$ cat src/rtl/tick_sched_pkg.sv
// Package: tick_sched_pkg
// Shared types and helpers for the tick scheduler.
//   state_t  : scheduler FSM state (IDLE, RUN)
//   sat_max  : largest value an unsigned counter of the given width can hold
package tick_sched_pkg;

    typedef enum logic {
        IDLE = 1'b0,
        RUN  = 1'b1
    } state_t;

    // Saturation ceiling for a width-bit unsigned counter (all ones).
    function automatic int unsigned sat_max(input int unsigned width);
        return (32'd1 << width) - 32'd1;
    endfunction

endpackage

$ cat src/rtl/edge_sync.sv
// Module: edge_sync
// Synchronizes an asynchronous level into the clk domain and emits a registered
// one-cycle pulse for every synchronized 0->1 transition.
// Ports:
//   clk  in  system clock
//   rst  in  synchronous, active-high reset (clears chain, history and pulse)
//   din  in  asynchronous level (prescaled clock)
//   tick out registered pulse, high for one clk per rising edge of din
module edge_sync #(
    parameter int SYNC_STAGES = 2   // must be >= 2
) (
    input  logic clk,
    input  logic rst,
    input  logic din,
    output logic tick
);

    logic [SYNC_STAGES-1:0] sync_q;
    logic                   prev_q;

    // NOTE: every flop here uses <= so the chain shifts by exactly one stage per
    // clock; blocking assignments would collapse the stages into one.
    always_ff @(posedge clk) begin
        if (rst) begin
            sync_q <= '0;
            prev_q <= 1'b0;
            tick   <= 1'b0;
        end else begin
            sync_q <= {sync_q[SYNC_STAGES-2:0], din};
            prev_q <= sync_q[SYNC_STAGES-1];
            // prev_q resets low, so a level already high at reset release
            // still produces one tick.
            tick   <= sync_q[SYNC_STAGES-1] & ~prev_q;
        end
    end

endmodule

$ cat src/rtl/tick_scheduler.sv
// Module: tick_scheduler
// Turns rising edges of the prescaled clock into ticks, counts ticks down from a
// programmable interval and raises an event (valid/ready) on expiry. One-shot or
// periodic; events that arrive while one is still pending are counted as misses.
// Ports:
//   clk, rst     system clock, synchronous active-high reset
//   slow_clk_in  prescaler output, sampled as asynchronous data
//   enable       1 = ticks decrement the counter, 0 = counter and state frozen
//   periodic     1 = reload on expiry, 0 = return to IDLE
//   interval     ticks per event, sampled on start and on each periodic reload
//   start        load interval and (re)enter RUN
//   evt_ready    consumer accepts the pending event
//   clr_miss     clear miss_cnt (wins over a same-cycle increment)
//   evt_valid    event pending
//   tick         one-cycle pulse per synchronized rising edge
//   busy         scheduler is in RUN
//   count        remaining ticks (0 in IDLE)
//   miss_cnt     saturating count of events lost to backpressure
module tick_scheduler
    import tick_sched_pkg::*;
#(
    parameter int CNT_W       = 8,
    parameter int SYNC_STAGES = 2,
    parameter int MISS_W      = 4
) (
    input  logic              clk,
    input  logic              rst,
    input  logic              slow_clk_in,
    input  logic              enable,
    input  logic              periodic,
    input  logic [CNT_W-1:0]  interval,
    input  logic              start,
    input  logic              evt_ready,
    input  logic              clr_miss,
    output logic              evt_valid,
    output logic              tick,
    output logic              busy,
    output logic [CNT_W-1:0]  count,
    output logic [MISS_W-1:0] miss_cnt
);

    localparam logic [MISS_W-1:0] MISS_MAX = MISS_W'(sat_max(MISS_W));

    state_t state;
    logic   expire;
    logic   miss_inc;

    edge_sync #(
        .SYNC_STAGES(SYNC_STAGES)
    ) u_edge_sync (
        .clk  (clk),
        .rst  (rst),
        .din  (slow_clk_in),
        .tick (tick)
    );

    // A start in the same cycle as the final tick reloads instead of expiring.
    assign expire   = (state == RUN) && tick && enable && !start
                      && (count == CNT_W'(1));
    assign miss_inc = expire && evt_valid && !evt_ready;
    assign busy     = (state == RUN);

    // Scheduler FSM and countdown.
    always_ff @(posedge clk) begin
        if (rst) begin
            state <= IDLE;
            count <= '0;
        end else begin
            case (state)
                IDLE: begin
                    if (start && interval != '0) begin
                        state <= RUN;
                        count <= interval;
                    end
                end
                RUN: begin
                    if (start) begin
                        if (interval == '0) begin
                            state <= IDLE;
                            count <= '0;
                        end else begin
                            count <= interval;
                        end
                    end else if (tick && enable) begin
                        if (count > CNT_W'(1)) begin
                            count <= count - CNT_W'(1);
                        end else if (periodic && interval != '0) begin
                            count <= interval;
                        end else begin
                            state <= IDLE;
                            count <= '0;
                        end
                    end
                end
                default: begin
                    state <= IDLE;
                    count <= '0;
                end
            endcase
        end
    end

    // Event handshake and miss counter. A new expiry keeps evt_valid high even
    // when the previous event is accepted in the same cycle.
    always_ff @(posedge clk) begin
        if (rst) begin
            evt_valid <= 1'b0;
            miss_cnt  <= '0;
        end else begin
            if (expire) begin
                evt_valid <= 1'b1;
            end else if (evt_valid && evt_ready) begin
                evt_valid <= 1'b0;
            end

            if (clr_miss) begin
                miss_cnt <= '0;
            end else if (miss_inc && miss_cnt != MISS_MAX) begin
                miss_cnt <= miss_cnt + MISS_W'(1);
            end
        end
    end

endmodule

$ cat config.mk
export PLATFORM = asap7
export DESIGN_NAME = tick_scheduler
export DESIGN_NICKNAME = d
export VERILOG_FILES = /design/src/rtl/tick_sched_pkg.sv /design/src/rtl/edge_sync.sv /design/src/rtl/tick_scheduler.sv
export SDC_FILE = /design/constraint.sdc
export NUM_CORES = 1
export LEC_CHECK = 0
export ABC_AREA = 1
export BUFFER_PORTS_ARGS = -buffer_cell BUFx2_ASAP7_75t_R
export CAP_MARGIN = 20
export CORE_ASPECT_RATIO = 1.2
export CORE_MARGIN = 1
export CORE_UTILIZATION = 40
export CORNER = BC
export DETAILED_ROUTE_END_ITERATION = 8
export PLACE_DENSITY_LB_ADDON = 0.25
export SLEW_MARGIN = 20
export SYNTH_ARGS = -nofsm -noshare
export SYNTH_HDL_FRONTEND = slang
export SYNTH_SLANG_ARGS = --single-unit
$ cat constraint.sdc
# times in ps, capacitances in fF
create_clock -name clk -period 162 [get_ports clk]
set_input_delay 24.3 -clock clk [delete_from_list [all_inputs] [get_ports clk]]
set_output_delay 24.3 -clock clk [all_outputs]
set_load 1 [all_outputs]
==> results of run 1 <==
-- logic make-up after synthesis --
family          Yosys count  synth area share
simple gates             52            0.2863
compound gates           46            0.2839
buf+inv                  32           0.09930
flops                    18            0.2793
xor+xnor                  6           0.05120
-- synth_stat cells, types with 3 or more instances --
master	number
AND2x2	4
AO21x1	4
AOI21x1	22
AOI22x1	4
DFFHQNx1	18
INVx1	22
NAND2x1	20
NAND2x2	5
NAND3x1	4
NOR2x1	13
NOR2x2	3
OAI21x1	14
XOR2x2	5
-- cell type report --
cell class / count / share of cell area
Timing Repair Buffer: 53 / 0.1751
Tap cell: 54 / 0.06432
Inverter: 27 / 0.05479
Sequential cell: 18 / 0.2150
Multi-Input combinational cell: 104 / 0.4771
Clock buffer: 4 / 0.01370
-- registers in the layout, summed over array words and instances (netlist names) --
name / cells
busy: 1
count: 8
evt_valid: 1
miss_cnt: 4
u_edge_sync.prev_q: 1
u_edge_sync.sync_q: 2
u_edge_sync.tick: 1
-- path summary, 6_finish.rpt --
| path | to | start | cells past startpoint | slack, ps |
|---|---|---|---|---|
| hold reg to reg | u_edge_sync.sync_q[1]$_SDFF_PP0_ | u_edge_sync.sync_q[0]$_SDFF_PP0_ | 1 | 34 |
| setup / recovery | count[7]$_SDFFE_PP0P_ | count[1]$_SDFFE_PP0P_ | 6 | 5 |
| setup reg to reg | count[7]$_SDFFE_PP0P_ | count[1]$_SDFFE_PP0P_ | 6 | 5 |
| hold / removal | count[4]$_SDFFE_PP0P_ | interval[4] | 3 | 5 |
-- timing repair --
item / 4_1_cts / 5_1_grt
setup endpoints to repair: 0 / 8
hold buffers: 2 / 0
hold endpoints to repair: 3 / 0
setup buffers: 0 / 5
-- metrics by stage --
| step | hold slack [ps] | instances | util |
|---|---|---|---|
| after detailed placement | 33.20 | 249 | 0.5192 |
| after global placement | 33.46 | 249 | 0.5192 |
| after floorplan | 26.45 | 154 | - |
| final | 4.837 | 260 | 0.5407 |
| after CTS | 5.002 | 255 | 0.5298 |
| after global routing | 4.066 | 260 | 0.5407 |
-- power by group through the flow --
stage,clock [uW],sequential [uW],combinational (uW)
floorplan,0,195,122
global placement,0,195,162
detailed placement,0,195,163
CTS,98.8,189,164
global route,104,189,179
finish,96.5,189,171
-- worst max-delay path, stage by stage (launching register included) --
cell,delay [ps]
DFFHQNx2,57
NAND2x2,16
NOR2x2,15
NAND2x1,15
XOR2x2,26
AOI21x1,8
AOI21x1,9
-- layer usage --
layer  up-vias  track usage  share of wire
M5           0      0.02635          0.038
M4          14      0.02233          0.078
M1         589            -              -
M2         714       0.1140           0.38
M6           0            0              0
M7           -            0              0
M3          53       0.1247           0.50
==> run metrics, run 1 <==
port bufs=30; clock share of power=0.212; warning count from the yosys run=1; cts repair resizes=0; top area cells in the synthesized netlist=DFFHQNx1, AOI21x1, NAND2x1, OAI21x1, NOR2x1; Die ar.=78.51 um2; num ports=31; dpl ws=1.226 ps; M3 wire len=173 um; DRT M2 WL=130 um; total power=455.7 uW; Die H=9.508 um; Sw Pwr=161.4 uW; Via Count=1370; Detailed Routing Iterations Pass 1=2; placed cell areas=23.50 um2; min-delay worst type=input pin to register; register area=5.263 um2; GRT overflow=0; cell taking the most area after synthesis=DFFHQNx1; final instance area=24.48 um2; All-Layer GR Usage=0.05913; Crit. End Element=register; Worst-Skew Late Latency=34 ps; FFs w/ async S/R, synth=0; Tcrit/Tclk final=0.9719; Antenna Diode Count=0; CTS Root Buffer Type=BUFx2; multi-input logic area=11.68 um2; Die W=8.257 um; Via density=5.269; Worst Slack Setup Final=4.553 ps; Layout area overhead=30.25%; Int Power=294.2 uW; synth unique cells=25; fmax=6.351 GHz; RSZ-0062 raised after global routing=true; Crit Path Category=register to register; Power Density=18610 nW/um2; Nets=223; Final Wtd Congestion=0.4974; Slew headroom=0.8588; Fin. Hold Viols=0; Sw Share=0.3542; Worst-Margin Slew=45.17 ps; Synth top area share=0.2793; vias in the first global route=1377; required time worst endpoint=188 ps; Seq/Total Area, Yosys=0.2793; Sink Count=18; startpoint types=register; Slew Viols, Final=0; clock skew=2.173 ps; Num CTS Buffers=3; setup TNS=0 ps; fill cell count=270; share of layout cells above drive strength 1=0.4078; first-pass GRT wire length=583 um; DR iter-0 viols=9; syn nets=170; crit path DAT=183 ps; WL per Instance=1.323 um; status=completed; Initial Utilization=0.4151; CTS tree=done; Cells after Synth=154; top_reg_cell synth=DFFHQNx1; most frequent cells in the layout=BUFx2, INVx1, AOI21x1; Reg power frac=0.414; Yosys reg bits=18; area of the core=45.27 um2; Gate power share=0.374; DRC errors left=0; crit-path max FO=5; Avg Inst Size Synth=0.1220 um2; post-layout min period=157.4 ps; WL M4=27 um; DP HPWL=297.9 um; post-route ant nets=0; num rows=27; Clk pin slew, worst setup/hold paths=24 ps; CTS max path bufs=2; Max rail drop VDD=4.145 mV; most common cell after layout, fill and taps aside=BUFx2; setup violators final=0; H-Tree Depth=1; post-synthesis cell area=18.79 um2; largest net degree at the start of global routing=11; Max Cap Viol=0; drt total wl=344 um; Leak Pwr=0.01443 uW
No activity file was read; power rests on OpenSTA's default activity.
==> inputs of run 2 (changes only) <==
BUFFER_PORTS_ARGS = -buffer_cell BUFx3_ASAP7_75t_R   (was -buffer_cell BUFx2_ASAP7_75t_R)
==> run metrics, run 2 (synthesis gave the netlist of run 1 again) <==
status=completed; Critical Path Most Common Cell=AOI21x1; Slew Viols, Final=0 (unchanged); Max rail drop VDD=3.206 mV (-23%); Die W=8.257 um (unchanged); max incr delay on CP=57 ps (about the same); setup violators final=0 (unchanged); WL per Instance=1.328 um (+0.39%); most frequent cells in the layout=BUFx3, INVx1, AOI21x1; Clk pin slew, worst setup/hold paths=25 ps (about the same); All-Layer GR Usage=0.05812 (-0.001009); CTS Root Buffer Type=BUFx2; Sw Pwr=160.4 uW (-0.62%); DP HPWL=298.3 um (+0.13%); post-layout min period=158.0 ps (+0.5446 ps); clock share of power=0.207 (-0.005); Nets=222 (-0.45%); CTS tree=done; worst hold endpoint=count[3]$_SDFFE_PP0P_; Via Count=1383 (+0.95%); reg-to-reg critical path startpoint=count[1]$_SDFFE_PP0P_; Die ar.=78.51 um2 (unchanged); Crit Path Category=register to register; crit-path max FO=4 (-1); largest net degree at the start of global routing=11 (unchanged); Reg with most FFs=count; Placed Cells incl. Taps=249 (unchanged); sequence of cells on the critical path=INVx5 > NOR2x2 > AOI21x1 > BUFx6f > OAI21x1 > NAND2x1 > INVx1 > AOI21x1; CTS max path bufs=2 (unchanged); Worst-Skew Late Latency=34 ps (about the same); fill cell count=269 (-0.37%); Leak Pwr=0.01514 uW (+4.9%); Max Cap Viol=0 (unchanged); startpoint of the worst hold path=interval[3]; max FFs per register=8 (unchanged); setup slack, reg-to-reg=4 ps (about the same); Crit. End Element=register; port bufs=30 (unchanged); Sink Count=18 (unchanged); GRT overflow=0 (unchanged); first-pass GRT wire length=581 um (-0.34%); H-Tree Depth=1 (unchanged); Final Wtd Congestion=0.4995 (+0.42%); Die H=9.508 um (unchanged); Worst-Margin Slew=45.15 ps (-0.02121 ps); drt total wl=344 um (unchanged); fmax=6.329 GHz (-0.34%); Fin. Hold Viols=0 (unchanged); Reg2Reg Depth=8 (+2); RR Endpoint=count[6]$_SDFFE_PP0P_; Via density=5.340 (+1.3%); Power Density=18520 nW/um2 (-0.51%); clock skew=2.764 ps (+0.5906 ps); hold depth=3 (unchanged); startpoint types=register; Sw Share=0.3486 (-0.005586); num rows=27 (unchanged); Tcrit/Tclk final=0.9753 (+0.003362); Slew headroom=0.8589 (about the same); Num CTS Buffers=3 (unchanged); crit path DAT=183 ps (about the same); post-route ant nets=0 (unchanged); share of layout cells above drive strength 1=0.4098 (+0.001989); area of the core=45.27 um2 (unchanged); DRC errors left=0 (unchanged); Antenna Diode Count=0 (unchanged); DR iter-0 viols=11 (+2); Regs by FF count=count (8), miss_cnt (4), u_edge_sync.sync_q (2); vias in the first global route=1383 (+0.44%); most common cell after layout, fill and taps aside=BUFx3; min-delay worst type=input pin to register; Layout area overhead=32.19%; Slowest cell on crit path=DFFHQNx2; post-route insts no fill=259 (-0.38%); Int Power=299.7 uW (+1.8%); Reg power frac=0.410 (-0.004); num ports=31 (unchanged); Detailed Routing Iterations Pass 1=2 (unchanged); Initial Utilization=0.4151 (unchanged); required time worst endpoint=187 ps (about the same); Gate power share=0.382 (+0.008); setup TNS=0 ps (unchanged)
-- run 2: worst max-delay path by stage --
stage / start / endpoint / cells after the start / slack, ps
floorplan: count[2]$_SDFFE_PP0P_ / count[0]$_SDFFE_PP0P_ / 7 / -3
global placement: count[4]$_SDFFE_PP0P_ / count[6]$_SDFFE_PP0P_ / 8 / 3
detailed placement: count[1]$_SDFFE_PP0P_ / count[5]$_SDFFE_PP0P_ / 6 / 1
CTS: count[1]$_SDFFE_PP0P_ / count[5]$_SDFFE_PP0P_ / 6 / 0.7
global route: count[1]$_SDFFE_PP0P_ / count[5]$_SDFFE_PP0P_ / 8 / -0.5
finish: count[1]$_SDFFE_PP0P_ / count[6]$_SDFFE_PP0P_ / 8 / 4
-- run 2: power groups by stage --
| stage | Combinational (uW) | Clock (uW) | Sequential, uW |
|---|---|---|---|
| after floorplan | 122 | 0 | 195 |
| after global placement | 170 | 0 | 195 |
| after detailed placement | 170 | 0 | 195 |
| after CTS | 172 | 98.3 | 189 |
| after global routing | 183 | 102 | 190 |
| final | 176 | 95.3 | 189 |
-- run 2: area by class of cell --
| cell class | count | area [um2] | share of cell area |
|---|---|---|---|
| clock buffers | 4 | 0.3353 | 0.01350 |
| well taps | 54 | 1.575 | 0.06338 |
| flip-flops and latches | 18 | 5.278 | 0.2124 |
| multi-input cells | 104 | 11.68 | 0.4701 |
| repair buffers | 52 | 4.636 | 0.1866 |
| inverters | 27 | 1.341 | 0.05399 |
-- run 2: through the flow --
| step | util | setup slack (ps) | instance area (um2) | hold slack (ps) | total power [uW] |
|---|---|---|---|---|---|
| after detailed placement | 0.5288 | 0.9509 | 23.94 | 33.40 | 365.6 |
| final | 0.5488 | 4.008 | 24.84 | 3.846 | 460.1 |
| after global routing | 0.5488 | -0.5086 | 24.84 | 2.448 | 474.9 |
| after global placement | 0.5288 | 2.805 | 23.94 | 33.29 | 364.5 |
| after floorplan | - | -3.001 | 18.81 | 26.45 | 317.2 |
| after CTS | 0.5395 | 0.7116 | 24.42 | 3.811 | 459.1 |
-- run 2: worst max-delay path: cells and delay by family (launching register included) --
family / cells / cell delay (ps)
and+or+nand+nor: 2 / 19
buffers and inverters: 3 / 38
DFF: 1 / 57
AOI/OAI and AO/OA: 3 / 34
-- run 2: metal layers --
layer | wire (um) | GRT usage | vias up
M4 | 23 | 0.02127 | 15
M7 | 0 | 0 | -
M5 | 11 | 0.01906 | 0
M1 | - | - | 587
M2 | 125 | 0.1099 | 735
M6 | 0 | 0 | 0
M3 | 183 | 0.1301 | 46
-- run 2: what timing repair did --
item	in CTS	in global routing
hold buffers	2	0
endpoints found under the setup margin	0	8
setup buffers	0	4
gates resized for setup	0	1
endpoints found under the hold margin	4	0
==> inputs of run 3 (changes only) <==
PLACE_DENSITY = 0.65   (was default)
PLACE_DENSITY_LB_ADDON = default   (was 0.25)
==> run metrics, run 3 (synthesis gave the netlist of run 1 again) <==
Sink Count=18 (unchanged); Layout area overhead=33.36%; Clk pin slew, worst setup/hold paths=24 ps (about the same); sequence of cells on the critical path=INVx5 > NOR2x2 > AOI21x1 > BUFx6f > OAI21x1 > NAND2x1 > INVx1 > AOI21x1; DRC errors left=0 (unchanged); Via density=5.288 (-0.96%); Worst-Margin Slew=45.55 ps (+0.3982 ps); Via Count=1375 (-0.58%); Crit Path Category=register to register; post-route ant nets=0 (unchanged); status=completed; Leak Pwr=0.01550 uW (+2.3%); first-pass GRT wire length=595 um (+2.4%); Critical Path Most Common Cell=AOI21x1; crit-path max FO=4 (unchanged); largest net degree at the start of global routing=11 (unchanged); H-Tree Depth=1 (unchanged); Regs by FF count=count (8), miss_cnt (4), u_edge_sync.sync_q (2); required time worst endpoint=186 ps (about the same); Reg with most FFs=count; drt total wl=347 um (+0.87%); GRT M4 Usage=0.02286 (+0.001595); Slew Viols, Final=0 (unchanged); GRT Max-Usage Layer=M3; max incr delay on CP=56 ps (about the same); vias in the first global route=1437 (+3.9%); CTS tree=done; share of layout cells above drive strength 1=0.4126 (+0.002865); Power Density=18150 nW/um2 (-2.0%); clock skew=3.796 ps (+1.033 ps); CP bufs+invs=3 (unchanged); Detailed Routing Iterations Pass 1=2 (unchanged); Tcrit/Tclk final=0.9775 (+0.002268); post-layout min period=158.4 ps (+0.3674 ps); Die H=9.508 um (unchanged); Worst Slack Setup Final=3.641 ps (-0.3674 ps); CTS max path bufs=2 (unchanged); DR iter-0 viols=4 (-7); num rows=27 (unchanged); RSZ-0062 raised after global routing=true; All-Layer GR Usage=0.05944 (+0.001312); dpl ws=0.8378 ps (-0.1131 ps); DP HPWL=303.8 um (+1.8%); CP top delay family=flip-flops; num ports=31 (unchanged); M2 Track Usage GR=0.1094 (-0.0004778); Fin. Hold Viols=0 (unchanged); Die ar.=78.51 um2 (unchanged); Die W=8.257 um (unchanged); Num CTS Buffers=3 (unchanged); startpoint types=register; Initial Utilization=0.4151 (unchanged); total power=454.8 uW (-1.1%); Final Wtd Congestion=0.4818 (-3.5%); port bufs=30 (unchanged); Max Cap Viol=0 (unchanged); setup violators final=0 (unchanged); Worst-Skew Late Latency=34 ps (about the same); Max rail drop VDD=3.573 mV (+11%); post-route insts no fill=260 (+0.39%); crit path DAT=182 ps (about the same); WL per Instance=1.335 um (+0.48%); CTS Root Buffer Type=BUFx2; area of the core=45.27 um2 (unchanged); Antenna Diode Count=0 (unchanged); Slowest cell on crit path=DFFHQNx2; fmax=6.315 GHz (-0.23%); Slew headroom=0.8577 (-0.001245); most common cell after layout, fill and taps aside=BUFx3; routing usage on M3=0.1354 (+0.005352); Placed Cells incl. Taps=248 (-0.40%); max FFs per register=8 (unchanged); Nets=223 (+0.45%); GRT overflow=0 (unchanged); Crit. End Element=register; most frequent cells in the layout=BUFx3, INVx1, AOI21x1; min-delay worst type=input pin to register
-- run 3: changes by cell type in the layout (fill, tap and decap cells not counted), sizes merged --
cell / delta
BUF: +1
-- run 3: path summary, 6_finish.rpt --
check	startpoint	to	slack, ps	depth (start not counted)
worst min register to register	u_edge_sync.sync_q[0]$_SDFF_PP0_	u_edge_sync.sync_q[1]$_SDFF_PP0_	33	1
worst max register to register	count[1]$_SDFFE_PP0P_	count[6]$_SDFFE_PP0P_	4	8
worst max-delay path	count[1]$_SDFFE_PP0P_	count[6]$_SDFFE_PP0P_	4	8
worst min-delay path	interval[3]	count[3]$_SDFFE_PP0P_	3	3
-- run 3: per-layer routing --
layer	wire length (um)	up-vias
M1	-	589
M2	125	720
M3	184	50
M4	26	16
M5	11	0
M6	0	0
M7	0	-
-- run 3: report_power, final --
part	internal (uW)	switching [uW]	total [uW]
Sequential	178	10.7	189
Combinational	84.7	95.7	180
Clock	33.1	52.7	85.7
-- run 3: through the flow --
stage,instance area [um2],utilization,TNS [ps],hold WS [ps]
after detailed placement,23.97,0.5295,0,32.94
after floorplan,18.81,-,-23.39,26.45
after CTS,24.41,0.5391,0,3.479
after global routing,25.06,0.5536,-3.431,3.371
final,25.06,0.5536,0,3.455
after global placement,23.97,0.5295,0,33.47
-- run 3: final cells by class --
type	instances	area (um2)
Multi-Input combinational cell	104	11.68
Inverter	27	1.341
Timing Repair Buffer	53	4.899
Fill cell	253	20.21
Clock buffer	4	0.2916
Tap cell	54	1.575
Sequential cell	18	5.278
-- run 3: timing repair --
| action | CTS | global route |
|---|---|---|
| gates resized for setup | 0 | 1 |
| setup buffers | 0 | 6 |
| hold buffers | 2 | 0 |
| hold endpoints to repair | 4 | 0 |
| endpoints found under the setup margin | 0 | 9 |
-- run 3: worst reg2reg max path, delay by kind of cell (launching register included) --
kind / cells / stage delay [ps]
AO/OA/AOI/OAI: 3 / 35
AND/OR/NAND/NOR: 2 / 19
flip-flops: 1 / 56
buffers and inverters: 3 / 38
